File: src/rtl/cc_regs_pkg.sv
// ============================================================================
// Module      : cc_regs_pkg
// Description : ChronoCube register map, access codes and mask helpers.
// Revision    : 1.0 - initial release
// ============================================================================
`default_nettype none

package cc_regs_pkg;

    // ChronoCube register addresses
    localparam int unsigned CC_MAIN_CTRL = 'h00;
    localparam int unsigned CC_X_POS     = 'h08;
    localparam int unsigned CC_Y_POS     = 'h09;
    localparam int unsigned CC_X_OFFSET  = 'h0c;
    localparam int unsigned CC_Y_OFFSET  = 'h0d;

    // Implemented bits per register
    localparam int unsigned CC_MAIN_CTRL_BITS = 5;
    localparam int unsigned CC_POS_BITS       = 10;
    localparam int unsigned CC_OFFSET_BITS    = 10;

    // Classic map geometry: 16 registers of 16 bits
    localparam int unsigned CC_ADDR_WIDTH = 4;
    localparam int unsigned CC_DATA_WIDTH = 16;
    localparam int unsigned CC_NUM_REGS   = 1 << CC_ADDR_WIDTH;

    // Positions come from the core, offsets are latched at frame boundaries
    localparam logic [CC_NUM_REGS-1:0] CC_RO_MASK =
        CC_NUM_REGS'((1 << CC_X_POS) | (1 << CC_Y_POS));
    localparam logic [CC_NUM_REGS-1:0] CC_DB_MASK =
        CC_NUM_REGS'((1 << CC_X_OFFSET) | (1 << CC_Y_OFFSET));

    typedef enum logic [1:0] {
        ACC_NONE  = 2'd0,
        ACC_READ  = 2'd1,
        ACC_WRITE = 2'd2,
        ACC_ERR   = 2'd3
    } acc_e;

    function automatic logic [CC_DATA_WIDTH-1:0] cc_lsb_ones(input int unsigned bits);
        return CC_DATA_WIDTH'((32'd1 << bits) - 32'd1);
    endfunction

    function automatic logic [CC_NUM_REGS*CC_DATA_WIDTH-1:0] cc_width_mask();
        logic [CC_NUM_REGS*CC_DATA_WIDTH-1:0] m;
        m = '0;
        m[CC_MAIN_CTRL*CC_DATA_WIDTH +: CC_DATA_WIDTH] = cc_lsb_ones(CC_MAIN_CTRL_BITS);
        m[CC_X_POS*CC_DATA_WIDTH     +: CC_DATA_WIDTH] = cc_lsb_ones(CC_POS_BITS);
        m[CC_Y_POS*CC_DATA_WIDTH     +: CC_DATA_WIDTH] = cc_lsb_ones(CC_POS_BITS);
        m[CC_X_OFFSET*CC_DATA_WIDTH  +: CC_DATA_WIDTH] = cc_lsb_ones(CC_OFFSET_BITS);
        m[CC_Y_OFFSET*CC_DATA_WIDTH  +: CC_DATA_WIDTH] = cc_lsb_ones(CC_OFFSET_BITS);
        return m;
    endfunction

endpackage

`default_nettype wire

File: src/rtl/cc_reg_slot.sv
// ============================================================================
// Module      : cc_reg_slot
// Description : One register: byte-lane staging plus optional DB active copy.
// Revision    : 1.0 - initial release
// ============================================================================
`default_nettype none

module cc_reg_slot #(
    parameter int unsigned           DATA_WIDTH  = 16,
    parameter logic [DATA_WIDTH-1:0] MASK        = '1,
    parameter logic [DATA_WIDTH-1:0] RESET_VALUE = '0,
    parameter bit                    IS_DB       = 1'b0
) (
    input  logic                    clk,
    input  logic                    reset,
    input  logic                    wr_en_i,
    input  logic [DATA_WIDTH/8-1:0] be_i,
    input  logic [DATA_WIDTH-1:0]   wdata_i,
    input  logic                    commit_i,
    output logic [DATA_WIDTH-1:0]   staging_o,
    output logic [DATA_WIDTH-1:0]   active_o
);

    localparam int unsigned NBYTES = DATA_WIDTH / 8;
    localparam logic [DATA_WIDTH-1:0] RST_VAL = RESET_VALUE & MASK;

    logic [DATA_WIDTH-1:0] staging_d;
    logic [DATA_WIDTH-1:0] staging_q;

    always_comb begin
        staging_d = staging_q;
        for (int k = 0; k < NBYTES; k++) begin
            if (wr_en_i && be_i[k]) begin
                staging_d[8*k +: 8] = wdata_i[8*k +: 8] & MASK[8*k +: 8];
            end
        end
    end

    always_ff @(posedge clk) begin
        if (reset) staging_q <= RST_VAL;
        else       staging_q <= staging_d;
    end

    assign staging_o = staging_q;

    generate
        if (IS_DB) begin : g_db
            logic [DATA_WIDTH-1:0] active_q;
            // Copies the pre-write staging value when write and commit coincide
            always_ff @(posedge clk) begin
                if (reset)         active_q <= RST_VAL;
                else if (commit_i) active_q <= staging_q;
            end
            assign active_o = active_q;
        end else begin : g_direct
            logic unused_commit;
            assign unused_commit = commit_i;
            assign active_o      = staging_q;
        end
    endgenerate

endmodule

`default_nettype wire

File: src/rtl/cc_reg_file.sv
// ============================================================================
// Module      : cc_reg_file
// Description : ChronoCube control-register file: decode, read mux, strobes.
// Revision    : 1.0 - initial release
// ============================================================================
`default_nettype none

module cc_reg_file
    import cc_regs_pkg::*;
#(
    parameter int unsigned ADDR_WIDTH = 4,
    parameter int unsigned DATA_WIDTH = 16,
    localparam int unsigned NUM_REGS  = 1 << ADDR_WIDTH,
    localparam int unsigned NBYTES    = DATA_WIDTH / 8,
    parameter logic [NUM_REGS*DATA_WIDTH-1:0] WIDTH_MASK   = '1,
    parameter logic [NUM_REGS*DATA_WIDTH-1:0] RESET_VALUES = '0,
    parameter logic [NUM_REGS-1:0]            RO_MASK      = '0,
    parameter logic [NUM_REGS-1:0]            DB_MASK      = '0
) (
    input  logic                           clk,
    input  logic                           reset,
    input  logic                           en,
    input  logic                           rd,
    input  logic                           wr,
    input  logic [NBYTES-1:0]              be,
    input  logic [ADDR_WIDTH-1:0]          addr,
    input  logic [DATA_WIDTH-1:0]          data_in,
    output logic [DATA_WIDTH-1:0]          data_out,
    output logic                           rd_valid,
    output logic                           bus_err,
    input  logic                           commit,
    input  logic [NUM_REGS*DATA_WIDTH-1:0] values_in,
    output logic [NUM_REGS*DATA_WIDTH-1:0] values_out,
    output logic [NUM_REGS-1:0]            wr_strobe
);

    localparam logic [NUM_REGS-1:0] ONE_HOT0 = NUM_REGS'(1);

    acc_e                  acc;
    logic [DATA_WIDTH-1:0] staging_w [NUM_REGS];
    logic [DATA_WIDTH-1:0] active_w  [NUM_REGS];
    logic [DATA_WIDTH-1:0] rd_word;

    logic [DATA_WIDTH-1:0] data_out_d,  data_out_q;
    logic                  rd_valid_d,  rd_valid_q;
    logic                  bus_err_d,   bus_err_q;
    logic [NUM_REGS-1:0]   wr_strobe_d, wr_strobe_q;

    // Simultaneous rd+wr and writes to read-only slots both collapse to ACC_ERR
    always_comb begin
        acc = ACC_NONE;
        if (en) begin
            if (rd && wr)  acc = ACC_ERR;
            else if (wr)   acc = RO_MASK[addr] ? ACC_ERR : ACC_WRITE;
            else if (rd)   acc = ACC_READ;
        end
    end

    generate
        for (genvar i = 0; i < NUM_REGS; i++) begin : g_slot
            cc_reg_slot #(
                .DATA_WIDTH  (DATA_WIDTH),
                .MASK        (WIDTH_MASK[i*DATA_WIDTH +: DATA_WIDTH]),
                .RESET_VALUE (RESET_VALUES[i*DATA_WIDTH +: DATA_WIDTH]),
                .IS_DB       (DB_MASK[i] && !RO_MASK[i])
            ) u_slot (
                .clk       (clk),
                .reset     (reset),
                .wr_en_i   ((acc == ACC_WRITE) && (addr == ADDR_WIDTH'(i))),
                .be_i      (be),
                .wdata_i   (data_in),
                .commit_i  (commit),
                .staging_o (staging_w[i]),
                .active_o  (active_w[i])
            );
            assign values_out[i*DATA_WIDTH +: DATA_WIDTH] =
                RO_MASK[i] ? '0 : active_w[i];
        end
    endgenerate

    always_comb begin
        if (RO_MASK[addr])
            rd_word = values_in[addr*DATA_WIDTH +: DATA_WIDTH]
                    & WIDTH_MASK[addr*DATA_WIDTH +: DATA_WIDTH];
        else
            rd_word = staging_w[addr];
    end

    always_comb begin
        data_out_d  = data_out_q;
        rd_valid_d  = 1'b0;
        bus_err_d   = 1'b0;
        wr_strobe_d = '0;
        case (acc)
            ACC_READ: begin
                data_out_d = rd_word;
                rd_valid_d = 1'b1;
            end
            ACC_WRITE: wr_strobe_d = ONE_HOT0 << addr;
            ACC_ERR:   bus_err_d   = 1'b1;
            default:   ;
        endcase
    end

    always_ff @(posedge clk) begin
        if (reset) begin
            data_out_q  <= '0;
            rd_valid_q  <= 1'b0;
            bus_err_q   <= 1'b0;
            wr_strobe_q <= '0;
        end else begin
            data_out_q  <= data_out_d;
            rd_valid_q  <= rd_valid_d;
            bus_err_q   <= bus_err_d;
            wr_strobe_q <= wr_strobe_d;
        end
    end

    assign data_out  = data_out_q;
    assign rd_valid  = rd_valid_q;
    assign bus_err   = bus_err_q;
    assign wr_strobe = wr_strobe_q;

endmodule

`default_nettype wire
File: config.mk
export PLATFORM = asap7
export DESIGN_NAME = cc_reg_file
export DESIGN_NICKNAME = d
export VERILOG_FILES = /design/src/rtl/cc_regs_pkg.sv /design/src/rtl/cc_reg_slot.sv /design/src/rtl/cc_reg_file.sv
export SDC_FILE = /design/constraint.sdc
export NUM_CORES = 1
export LEC_CHECK = 0
export ABC_AREA = 1
export BUFFER_PORTS_ARGS = -buffer_cell BUFx2_ASAP7_75t_R
export CORE_MARGIN = 1
export CORE_UTILIZATION = 50
export CORNER = WC
export DETAILED_ROUTE_END_ITERATION = 7
export PLACE_DENSITY = 0.77
export SYNTH_ARGS = -nofsm -noshare
export SYNTH_HDL_FRONTEND = slang
export SYNTH_SLANG_ARGS = --single-unit
File: constraint.sdc
# times in ps, capacitances in fF
create_clock -name clk -period 390 [get_ports clk]
set_input_delay 78 -clock clk [delete_from_list [all_inputs] [get_ports clk]]
set_output_delay 78 -clock clk [all_outputs]
set_load 2 [all_outputs]
==> results of run 1 <==
==> synth_stat cells (4+ instances only) <==
master,count
AOI22x1_ASAP7_75t_R,32
BUFx6f_ASAP7_75t_R,26
AOI21x1_ASAP7_75t_R,336
NOR2x1_ASAP7_75t_R,193
BUFx2_ASAP7_75t_R,128
INVx3_ASAP7_75t_R,4
INVx1_ASAP7_75t_R,299
NAND2x1_ASAP7_75t_R,16
BUFx3_ASAP7_75t_R,37
NOR3x1_ASAP7_75t_R,16
BUFx5_ASAP7_75t_R,5
INVx2_ASAP7_75t_R,5
BUFx12f_ASAP7_75t_R,13
AO21x1_ASAP7_75t_R,16
BUFx4_ASAP7_75t_R,21
NOR2x2_ASAP7_75t_R,6
AND3x1_ASAP7_75t_R,34
DFFHQNx1_ASAP7_75t_R,290
OR3x1_ASAP7_75t_R,17
NAND3x1_ASAP7_75t_R,256
OAI21x1_ASAP7_75t_R,352
BUFx4f_ASAP7_75t_R,10
==> worst min-delay path by stage <==
stage | start | endpoint | slack (ps) | depth (start not counted)
2_1_floorplan | rd | bus_err | 82 | 1
3_3_place_gp | data_out[5] | data_out[5] | 98 | 2
3_5_place_dp | data_out[1] | data_out[1] | 99 | 2
4_1_cts | be[0] | g_slot[0].u_slot.active_o[3] | 8 | 3
5_1_grt | be[0] | g_slot[0].u_slot.active_o[4] | 9 | 3
6_report | be[0] | g_slot[0].u_slot.active_o[3] | 11 | 3
==> sequential cells by signal (all words and copies together) (netlist names) <==
signal / count
data_out: 16
bus_err: 1
rd_valid: 1
g_slot.u_slot.active_o: 256
wr_strobe: 16
==> per-layer routing <==
| metal | share of wire [%] | vias to the layer above | global-route usage, % |
|---|---|---|---|
| M3 | 44 | 1780 | 25.9 |
| M4 | 18 | 176 | 6.65 |
| M2 | 36 | 11600 | 35.5 |
| M5 | 2.6 | 0 | 2.26 |
| M6 | 0 | 0 | 0 |
| M1 | - | 7387 | - |
| M7 | 0 | - | 0 |
==> kinds of logic after synthesis <==
kind of cell           after synthesis  share of synthesized area, %
AOI/OAI and AO/OA                  736                          31.3
buffers and inverters              548                          13.5
and+or+nand+nor                    542                          24.6
DFF                                290                          30.6
==> cells in the final DEF, fill, tap and decap left out, types with 2 or more instances in the layout <==
cell,n
OAI21x1_ASAP7_75t_R,352
BUFx2_ASAP7_75t_R,350
AOI21x1_ASAP7_75t_R,336
INVx1_ASAP7_75t_R,293
DFFHQNx1_ASAP7_75t_R,290
NAND3x1_ASAP7_75t_R,256
NOR2x1_ASAP7_75t_R,193
BUFx6f_ASAP7_75t_R,75
AND3x1_ASAP7_75t_R,34
AOI22x1_ASAP7_75t_R,32
BUFx5_ASAP7_75t_R,18
OR3x1_ASAP7_75t_R,17
BUFx3_ASAP7_75t_R,17
NAND2x1_ASAP7_75t_R,16
NOR3x1_ASAP7_75t_R,16
AO21x1_ASAP7_75t_R,16
BUFx16f_ASAP7_75t_R,16
INVx2_ASAP7_75t_R,8
INVx3_ASAP7_75t_R,7
NOR2x2_ASAP7_75t_R,6
BUFx8_ASAP7_75t_R,6
INVx4_ASAP7_75t_R,3
BUFx10_ASAP7_75t_R,3
AND2x4_ASAP7_75t_R,2
CKINVDCx5p33_ASAP7_75t_R,2
==> per-stage QoR <==
stage / power, W / util [%] / hold WS [ps] / worst slack [ps]
floorplan: 0.000860 / - / 82.2 / 25.2
global placement: 0.000889 / 54.8 / 98.4 / -17.3
detailed placement: 0.000890 / 54.8 / 99.3 / -19.6
CTS: 0.00142 / 56.2 / 8.33 / 6.88
global route: 0.00145 / 56.3 / 8.92 / 0.613
finish: 0.00143 / 56.3 / 10.6 / 7.66
==> power groups by stage <==
stage	Combinational [W]	Clock (W)	Sequential (W)
after floorplan	0.000134	0	0.000725
after global placement	0.000163	0	0.000726
after detailed placement	0.000165	0	0.000726
after CTS	0.000165	0.000555	0.000702
after global routing	0.000171	0.000577	0.000702
final	0.000167	0.000560	0.000702
==> worst max-delay path, delay by kind of cell, from the launching register on <==
family,cells,cell delay [ps]
DFF,1,89
buffers and inverters,2,87
==> layout make-up <==
class | count | area, µm²
repair buffers | 462 | 40.5
well taps | 172 | 5.02
inverters | 308 | 13.9
flip-flops and latches | 290 | 84.6
fillers | 2702 | 238
clock buffers | 25 | 6.85
multi-input cells | 1278 | 154
clock inverters | 7 | 1.04
==> what timing repair did <==
action                                 4_1_cts  5_1_grt
gates resized for setup                      0        4
setup endpoints to repair                    0        4
endpoints found under the hold margin        9        0
hold buffers                                 3        0
==> report_table.html, run 1 <==
<table>
<tr><th>Metric</th><th>Value</th></tr>
<tr><th colspan="2">Synthesis</th></tr>
<tr><td>Fraction of synthesized cell area taken by the top area cell type</td><td>30.6%</td></tr>
<tr><td>Summed instance area of the synthesized netlist</td><td>276 µm²</td></tr>
<tr><td>Yosys synthesis warning count</td><td>1</td></tr>
<tr><td>Total of flip-flops plus latches after synthesis</td><td>290</td></tr>
<tr><td>Syn Area/Cell</td><td>0.130 µm²</td></tr>
<tr><td>Predominant post-synthesis flop cell</td><td>DFFHQNx1_ASAP7_75t_R</td></tr>
<tr><td>Count of cell types in the netlist</td><td>25</td></tr>
<tr><td>Share of synthesized registers carrying an async set or reset</td><td>0%</td></tr>
<tr><td>Area contributors post-synth</td><td>DFFHQNx1_ASAP7_75t_R, NAND3x1_ASAP7_75t_R, OAI21x1_ASAP7_75t_R</td></tr>
<tr><td>Post-Syn Nets</td><td>2400</td></tr>
<tr><td>Largest area contributor in the netlist</td><td>DFFHQNx1_ASAP7_75t_R</td></tr>
<tr><td>Portion of the post-synthesis area used by sequential elements</td><td>30.6%</td></tr>
<tr><td>Post-Synthesis Cells</td><td>2116</td></tr>
<tr><th colspan="2">Timing</th></tr>
<tr><td>Slew at the pin closest to its max-slew limit</td><td>260 ps</td></tr>
<tr><td>RSZ-0062 raised after global routing</td><td>false</td></tr>
<tr><td>Total negative slack</td><td>0 ps</td></tr>
<tr><td>Share of the clock period used by the worst path after layout</td><td>98.0%</td></tr>
<tr><td>Final setup violating endpoints</td><td>0</td></tr>
<tr><td>Maximum clock frequency</td><td>2620 MHz</td></tr>
<tr><td>Relative max-transition margin</td><td>18.7%</td></tr>
<tr><td>Minimum clock period</td><td>382 ps</td></tr>
<tr><td>Clk_skew</td><td>12.4 ps</td></tr>
<tr><td>Fin. max-slew vios</td><td>0</td></tr>
<tr><td>Final Hold Fails</td><td>0</td></tr>
<tr><th colspan="2">Routing</th></tr>
<tr><td>Amount of wire on M3 after detailed routing</td><td>3470 µm</td></tr>
<tr><td>Via count</td><td>20943</td></tr>
<tr><td>Vias per std cell</td><td>8.24</td></tr>
<tr><td>Final Routed Wirelength</td><td>7910 µm</td></tr>
<tr><td>Number of detailed-route iterations in the first pass</td><td>4</td></tr>
<tr><td>Wire length on M2</td><td>2840 µm</td></tr>
<tr><td>Routed wire length on M4</td><td>1400 µm</td></tr>
<tr><td>First-iteration detailed-routing DRC count</td><td>392</td></tr>
<tr><td>Routed Antenna Nets</td><td>0</td></tr>
<tr><td>Remaining routing DRC violations</td><td>0</td></tr>
<tr><td>Post-DR wirelength/cell</td><td>3.11 µm</td></tr>
<tr><th colspan="2">Setup path</th></tr>
<tr><td>Endpoint of the worst-slack reg-to-reg timing path</td><td>data_out[12]</td></tr>
<tr><td>Maximum cell stage delay along the critical path</td><td>89 ps</td></tr>
<tr><td>Standard cell with the maximum stage delay on the critical path</td><td>DFFHQNx1_ASAP7_75t_R</td></tr>
<tr><td>Type of destination of the critical path</td><td>output pin</td></tr>
<tr><td>Critical path start-end classification</td><td>reg -&gt; out</td></tr>
<tr><td>Crit-path cells</td><td>INVx1, BUFx2</td></tr>
<tr><td>Critical path launch point</td><td>g_slot[8].u_slot.active_o[2]</td></tr>
<tr><td>Maximum net fanout on the critical path</td><td>2</td></tr>
<tr><td>Number of cell instances on the worst register-to-register path</td><td>5</td></tr>
<tr><td>R2r setup slk</td><td>116 ps</td></tr>
<tr><td>Startpoint type of the worst setup path</td><td>flip-flop</td></tr>
<tr><td>Data arrival time of the worst path</td><td>304 ps</td></tr>
<tr><td>CP endpoint</td><td>values_out[130]</td></tr>
<tr><td>Required time of the worst setup path</td><td>312 ps</td></tr>
<tr><td>Launch instance of the worst register-to-register path</td><td>g_slot[3].u_slot.active_o[12]</td></tr>
<tr><th colspan="2">Floorplan</th></tr>
<tr><td>Vertical extent of the die</td><td>25.5 µm</td></tr>
<tr><td>Initial core utilization</td><td>50.7%</td></tr>
<tr><td>Floorplan row count</td><td>86</td></tr>
<tr><td>Core footprint</td><td>544 µm²</td></tr>
<tr><td>Die Span X</td><td>25.5 µm</td></tr>
<tr><td>Area of the die</td><td>650 µm²</td></tr>
<tr><td>Boundary pin count</td><td>574</td></tr>
<tr><th colspan="2">Power</th></tr>
<tr><td>Sequential Power Share</td><td>49.1%</td></tr>
<tr><td>Maximum ir drop on the vdd rail</td><td>0.00266 V</td></tr>
<tr><td>Proportion of total power due to net switching</td><td>27.6%</td></tr>
<tr><td>Internal Power</td><td>0.00103 W</td></tr>
<tr><td>Combinational share of power</td><td>11.7%</td></tr>
<tr><td>Share of power burned in the clock network</td><td>39.2%</td></tr>
<tr><td>Leak pwr</td><td>3970 nW</td></tr>
<tr><td>Pwr dens</td><td>4670 nW/µm²</td></tr>
<tr><td>Switching power</td><td>0.000394 W</td></tr>
<tr><th colspan="2">Clock tree</th></tr>
<tr><td>Clock tree from TritonCTS</td><td>done</td></tr>
<tr><td>Clock tree root buffer cell</td><td>BUFx8_ASAP7_75t_R</td></tr>
<tr><td>Clock-pin slew on the worst setup and hold paths</td><td>26 ps</td></tr>
<tr><td>Clock buffer count from CTS</td><td>18</td></tr>
<tr><td>Post-CTS Setup Bufs</td><td>0</td></tr>
<tr><td>H-tree lvl count</td><td>1</td></tr>
<tr><td>Source-to-sink clock delay at the later pin of the worst-skew pair</td><td>129 ps</td></tr>
<tr><td>Clock tree buffer depth</td><td>3</td></tr>
<tr><td>Number of sinks driven by the clock tree</td><td>290</td></tr>
<tr><th colspan="2">Global routing</th></tr>
<tr><td>Number of global-route vias before repair</td><td>18272</td></tr>
<tr><td>All-Layer GR Usage</td><td>14.3%</td></tr>
<tr><td>Global route total overflow</td><td>0</td></tr>
<tr><td>First-pass GRT wire length</td><td>11400 µm</td></tr>
<tr><td>Largest net degree at the start of global routing</td><td>53</td></tr>
<tr><th colspan="2">Finish</th></tr>
<tr><td>Design area</td><td>306 µm²</td></tr>
<tr><td>Relative area change from synthesis to final layout</td><td>10.9%</td></tr>
<tr><td>Layout cell share with drive strength beyond 1</td><td>21.9%</td></tr>
<tr><td>Filler-free cell count of the finished design</td><td>2542</td></tr>
<tr><td>Antenna diodes</td><td>0</td></tr>
<tr><td>Final #Nets</td><td>2642</td></tr>
<tr><th colspan="2">Placement</th></tr>
<tr><td>Routability congestion estimate</td><td>0.607</td></tr>
<tr><td>Buffers added on ports</td><td>316</td></tr>
<tr><td>Dpl cells</td><td>2507</td></tr>
<tr><td>Post-Place Cell Area</td><td>298 µm²</td></tr>
<tr><td>Post-detail-place hpwl</td><td>6020 µm</td></tr>
<tr><th colspan="2">Worst hold path</th></tr>
<tr><td>Hold/Removal Path Class</td><td>in -&gt; reg</td></tr>
<tr><th colspan="2">Run</th></tr>
<tr><td>Number of maximum-capacitance constraint violations</td><td>0</td></tr>
<tr><th colspan="2">Run status</th></tr>
<tr><td>Status</td><td>completed</td></tr>
</table>
(Power assumes the default switching activity.)
==> run 2: changes to the inputs <==
--- a/config.mk
+++ b/config.mk
@@ -5,13 +5,14 @@
 export SDC_FILE = /design/constraint.sdc
 export NUM_CORES = 1
 export LEC_CHECK = 0
-export ABC_AREA = 1
 export BUFFER_PORTS_ARGS = -buffer_cell BUFx2_ASAP7_75t_R
+export CAP_MARGIN = 20
 export CORE_MARGIN = 1
 export CORE_UTILIZATION = 50
 export CORNER = WC
 export DETAILED_ROUTE_END_ITERATION = 7
-export PLACE_DENSITY = 0.77
+export PLACE_DENSITY = 0.79
+export SETUP_SLACK_MARGIN = 2.0
 export SYNTH_ARGS = -nofsm -noshare
 export SYNTH_HDL_FRONTEND = slang
 export SYNTH_SLANG_ARGS = --single-unit
==> run 2 against run 1 <==
Against the previous run:
- register-to-register slack lost 49 ps
- via count shrank 17%
- largest power group unchanged
- design area shrank 22%
==> report_table.html, run 2 <==
<table>
<tr><th>Metric</th><th>Value</th></tr>
<tr><th colspan="2">Run status</th></tr>
<tr><td>Status</td><td>completed</td></tr>
<tr><th colspan="2">Setup path</th></tr>
<tr><td>Critical path launch point</td><td>g_slot[14].u_slot.active_o[15]</td></tr>
<tr><td>Required time of the worst setup path</td><td>312 ps</td></tr>
<tr><td>Maximum net fanout on the critical path</td><td>2</td></tr>
<tr><td>Startpoint type of the worst setup path</td><td>flip-flop</td></tr>
<tr><td>Critical path start-end classification</td><td>reg -&gt; out</td></tr>
<tr><td>Crit-path cells</td><td>INVx1, BUFx2</td></tr>
<tr><td>CP endpoint</td><td>values_out[239]</td></tr>
<tr><td>Endpoint of the worst-slack reg-to-reg timing path</td><td>data_out[13]</td></tr>
<tr><td>Standard cell with the maximum stage delay on the critical path</td><td>DFFHQNx1_ASAP7_75t_R</td></tr>
<tr><td>Launch instance of the worst register-to-register path</td><td>g_slot[2].u_slot.active_o[13]</td></tr>
<tr><td>R2r setup slk</td><td>68 ps</td></tr>
<tr><td>Type of destination of the critical path</td><td>output pin</td></tr>
<tr><td>Data arrival time of the worst path</td><td>300 ps</td></tr>
<tr><td>Number of cell instances on the worst register-to-register path</td><td>4</td></tr>
<tr><td>Maximum cell stage delay along the critical path</td><td>93 ps</td></tr>
<tr><th colspan="2">Synthesis</th></tr>
<tr><td>Syn Area/Cell</td><td>0.116 µm²</td></tr>
<tr><td>Cell with the most instances after synthesis</td><td>OA211x2_ASAP7_75t_R</td></tr>
<tr><td>Post-Syn Nets</td><td>2244</td></tr>
<tr><td>Fraction of synthesized cell area taken by the top area cell type</td><td>37.2%</td></tr>
<tr><td>Yosys synthesis warning count</td><td>1</td></tr>
<tr><td>Summed instance area of the synthesized netlist</td><td>227 µm²</td></tr>
<tr><td>Total of flip-flops plus latches after synthesis</td><td>290</td></tr>
<tr><td>Count of cell types in the netlist</td><td>24</td></tr>
<tr><td>Leading cell types by count after synthesis</td><td>OA211x2_ASAP7_75t_R, BUFx2_ASAP7_75t_R, INVx1_ASAP7_75t_R</td></tr>
<tr><td>Area contributors post-synth</td><td>DFFHQNx1_ASAP7_75t_R, OA211x2_ASAP7_75t_R, BUFx2_ASAP7_75t_R</td></tr>
<tr><td>Portion of the post-synthesis area used by sequential elements</td><td>37.2%</td></tr>
<tr><td>Largest area contributor in the netlist</td><td>DFFHQNx1_ASAP7_75t_R</td></tr>
<tr><td>Post-Synthesis Cells</td><td>1960</td></tr>
<tr><td>Share of synthesized registers carrying an async set or reset</td><td>0%</td></tr>
<tr><td>Predominant post-synthesis flop cell</td><td>DFFHQNx1_ASAP7_75t_R</td></tr>
<tr><th colspan="2">Floorplan</th></tr>
<tr><td>Core footprint</td><td>448 µm²</td></tr>
<tr><td>Floorplan row count</td><td>78</td></tr>
<tr><td>Initial core utilization</td><td>50.8%</td></tr>
<tr><td>Die Span X</td><td>23.3 µm</td></tr>
<tr><td>Boundary pin count</td><td>574</td></tr>
<tr><td>Vertical extent of the die</td><td>23.3 µm</td></tr>
<tr><td>Area of the die</td><td>544 µm²</td></tr>
<tr><th colspan="2">Power</th></tr>
<tr><td>Combinational share of power</td><td>9.7%</td></tr>
<tr><td>Maximum ir drop on the vdd rail</td><td>0.00362 V</td></tr>
<tr><td>Overall power</td><td>0.00137 W</td></tr>
<tr><td>Pwr dens</td><td>5700 nW/µm²</td></tr>
<tr><td>Switching power</td><td>0.000336 W</td></tr>
<tr><td>Proportion of total power due to net switching</td><td>24.6%</td></tr>
<tr><td>Leak pwr</td><td>3650 nW</td></tr>
<tr><td>Share of power burned in the clock network</td><td>38.7%</td></tr>
<tr><td>Sequential Power Share</td><td>51.6%</td></tr>
<tr><td>Internal Power</td><td>0.00103 W</td></tr>
<tr><th colspan="2">Clock tree</th></tr>
<tr><td>Clock tree from TritonCTS</td><td>done</td></tr>
<tr><td>Post-cts repair resize count</td><td>0</td></tr>
<tr><td>Clock tree root buffer cell</td><td>BUFx8_ASAP7_75t_R</td></tr>
<tr><td>Clock-pin slew on the worst setup and hold paths</td><td>24 ps</td></tr>
<tr><td>Clock buffer count from CTS</td><td>18</td></tr>
<tr><td>Source-to-sink clock delay at the later pin of the worst-skew pair</td><td>129 ps</td></tr>
<tr><td>Number of sinks driven by the clock tree</td><td>290</td></tr>
<tr><td>Clock tree buffer depth</td><td>3</td></tr>
<tr><td>H-tree lvl count</td><td>1</td></tr>
<tr><th colspan="2">Finish</th></tr>
<tr><td>Antenna diodes</td><td>0</td></tr>
<tr><td>Multi-input combinational cell area</td><td>96.1 µm²</td></tr>
<tr><td>Max FFs per register</td><td>256</td></tr>
<tr><td>Final #Nets</td><td>2250</td></tr>
<tr><td>Most common cell after layout, fill and taps aside</td><td>OA211x2_ASAP7_75t_R</td></tr>
<tr><td>Most frequent cells in the layout</td><td>OA211x2_ASAP7_75t_R, BUFx2_ASAP7_75t_R, INVx1_ASAP7_75t_R</td></tr>
<tr><td>Relative area change from synthesis to final layout</td><td>5.44%</td></tr>
<tr><td>Number of filler instances in the final layout</td><td>2239</td></tr>
<tr><td>Layout cell share with drive strength beyond 1</td><td>44.5%</td></tr>
<tr><td>Area occupied by registers</td><td>84.6 µm²</td></tr>
<tr><th colspan="2">Timing</th></tr>
<tr><td>Fin. max-slew vios</td><td>0</td></tr>
<tr><td>Final setup violating endpoints</td><td>0</td></tr>
<tr><td>Minimum clock period</td><td>378 ps</td></tr>
<tr><td>Total negative slack</td><td>0 ps</td></tr>
<tr><td>Share of the clock period used by the worst path after layout</td><td>96.9%</td></tr>
<tr><td>Slew at the pin closest to its max-slew limit</td><td>152 ps</td></tr>
<tr><td>RSZ-0062 raised after global routing</td><td>false</td></tr>
<tr><td>Post-route worst hold slack</td><td>4.91 ps</td></tr>
<tr><td>Post-route worst setup slack</td><td>12.2 ps</td></tr>
<tr><td>Clk_skew</td><td>13.5 ps</td></tr>
<tr><td>Maximum clock frequency</td><td>2650 MHz</td></tr>
<tr><td>Final Hold Fails</td><td>0</td></tr>
<tr><td>Relative max-transition margin</td><td>52.6%</td></tr>
<tr><th colspan="2">Global routing</th></tr>
<tr><td>All-Layer GR Usage</td><td>13.9%</td></tr>
<tr><td>First-pass GRT wire length</td><td>9140 µm</td></tr>
<tr><td>Global route total overflow</td><td>0</td></tr>
<tr><td>Largest net degree at the start of global routing</td><td>42</td></tr>
<tr><td>Number of global-route vias before repair</td><td>14979</td></tr>
<tr><th colspan="2">Placement</th></tr>
<tr><td>Setup slack at placement</td><td>-49.7 ps</td></tr>
<tr><td>Routability congestion estimate</td><td>0.636</td></tr>
<tr><td>Post-detail-place hpwl</td><td>4960 µm</td></tr>
<tr><td>Buffers added on ports</td><td>316</td></tr>
<tr><th colspan="2">Routing</th></tr>
<tr><td>Remaining routing DRC violations</td><td>0</td></tr>
<tr><td>Via count</td><td>17423</td></tr>
<tr><td>Post-DR wirelength/cell</td><td>3.08 µm</td></tr>
<tr><td>First-iteration detailed-routing DRC count</td><td>501</td></tr>
<tr><td>Vias per std cell</td><td>8.17</td></tr>
<tr><td>Amount of wire on M3 after detailed routing</td><td>2710 µm</td></tr>
<tr><td>Number of detailed-route iterations in the first pass</td><td>4</td></tr>
<tr><td>Routed wire length on M4</td><td>1350 µm</td></tr>
<tr><td>Final Routed Wirelength</td><td>6560 µm</td></tr>
<tr><td>Routed Antenna Nets</td><td>0</td></tr>
<tr><td>Wire length on M2</td><td>2330 µm</td></tr>
<tr><th colspan="2">Worst hold path</th></tr>
<tr><td>Min-Delay Path Depth</td><td>3</td></tr>
<tr><td>Hold/Removal Path Class</td><td>in -&gt; reg</td></tr>
<tr><th colspan="2">Run</th></tr>
<tr><td>Number of maximum-capacitance constraint violations</td><td>0</td></tr>
</table>
## run 2: timing repair
| action | CTS | global route |
|---|---|---|
| setup buffers | 0 | 0 |
| hold endpoints to repair | 1 | 0 |
| hold buffers | 1 | 0 |
## run 2: worst max-delay path: cells and delay by family (launching register included)
family,cells,cell delay [ps]
buf+inv,2,80
flops,1,93
## run 2: worst min-delay path by stage
stage	startpoint	endpoint
2_1_floorplan	reset	rd_valid
3_3_place_gp	reset	rd_valid
3_5_place_dp	reset	rd_valid
4_1_cts	reset	rd_valid
5_1_grt	reset	rd_valid
6_report	reset	rd_valid
## run 2: metrics by stage
step / utilization [%] / std cells / cell area, µm²
2_1_floorplan: - / 1960 / 229
3_3_place_gp: 51.9 / 2101 / 232
3_5_place_dp: 51.9 / 2101 / 232
4_1_cts: 53.5 / 2132 / 240
5_1_grt: 53.5 / 2132 / 240
6_report: 53.5 / 2132 / 240
## run 2: logic make-up after synthesis
kind of cell / Yosys count / synth area share [%]
AO/OA/AOI/OAI: 640 / 29.7
buffers and inverters: 726 / 20.7
flip-flops: 290 / 37.2
AND/OR/NAND/NOR: 304 / 12.4
## run 2: per-layer routing
| metal | track usage [%] | part of all wire, % |
|---|---|---|
| M4 | 7.81 | 21 |
| M6 | 0 | 0.061 |
| M2 | 34.1 | 36 |
| M7 | 0 | 0 |
| M3 | 24.5 | 41 |
| M5 | 2.16 | 2.4 |
## run 2: final cells by class
class	instances	share of cell area (%)
clock buffer	25	2.71
clock inverter	5	0.371
inverter	297	5.47
multi-input combinational	944	40.1
sequential	290	35.3
tap	156	1.90
timing repair buffer	415	14.2
## run 2: power by group through the flow
stage,Clock (W),Sequential (W),Combinational [W]
after floorplan,0,0.000728,0.000105
after global placement,0,0.000729,0.000129
after detailed placement,0,0.000729,0.000130
after CTS,0.000527,0.000706,0.000130
after global routing,0.000547,0.000705,0.000137
final,0.000530,0.000705,0.000132
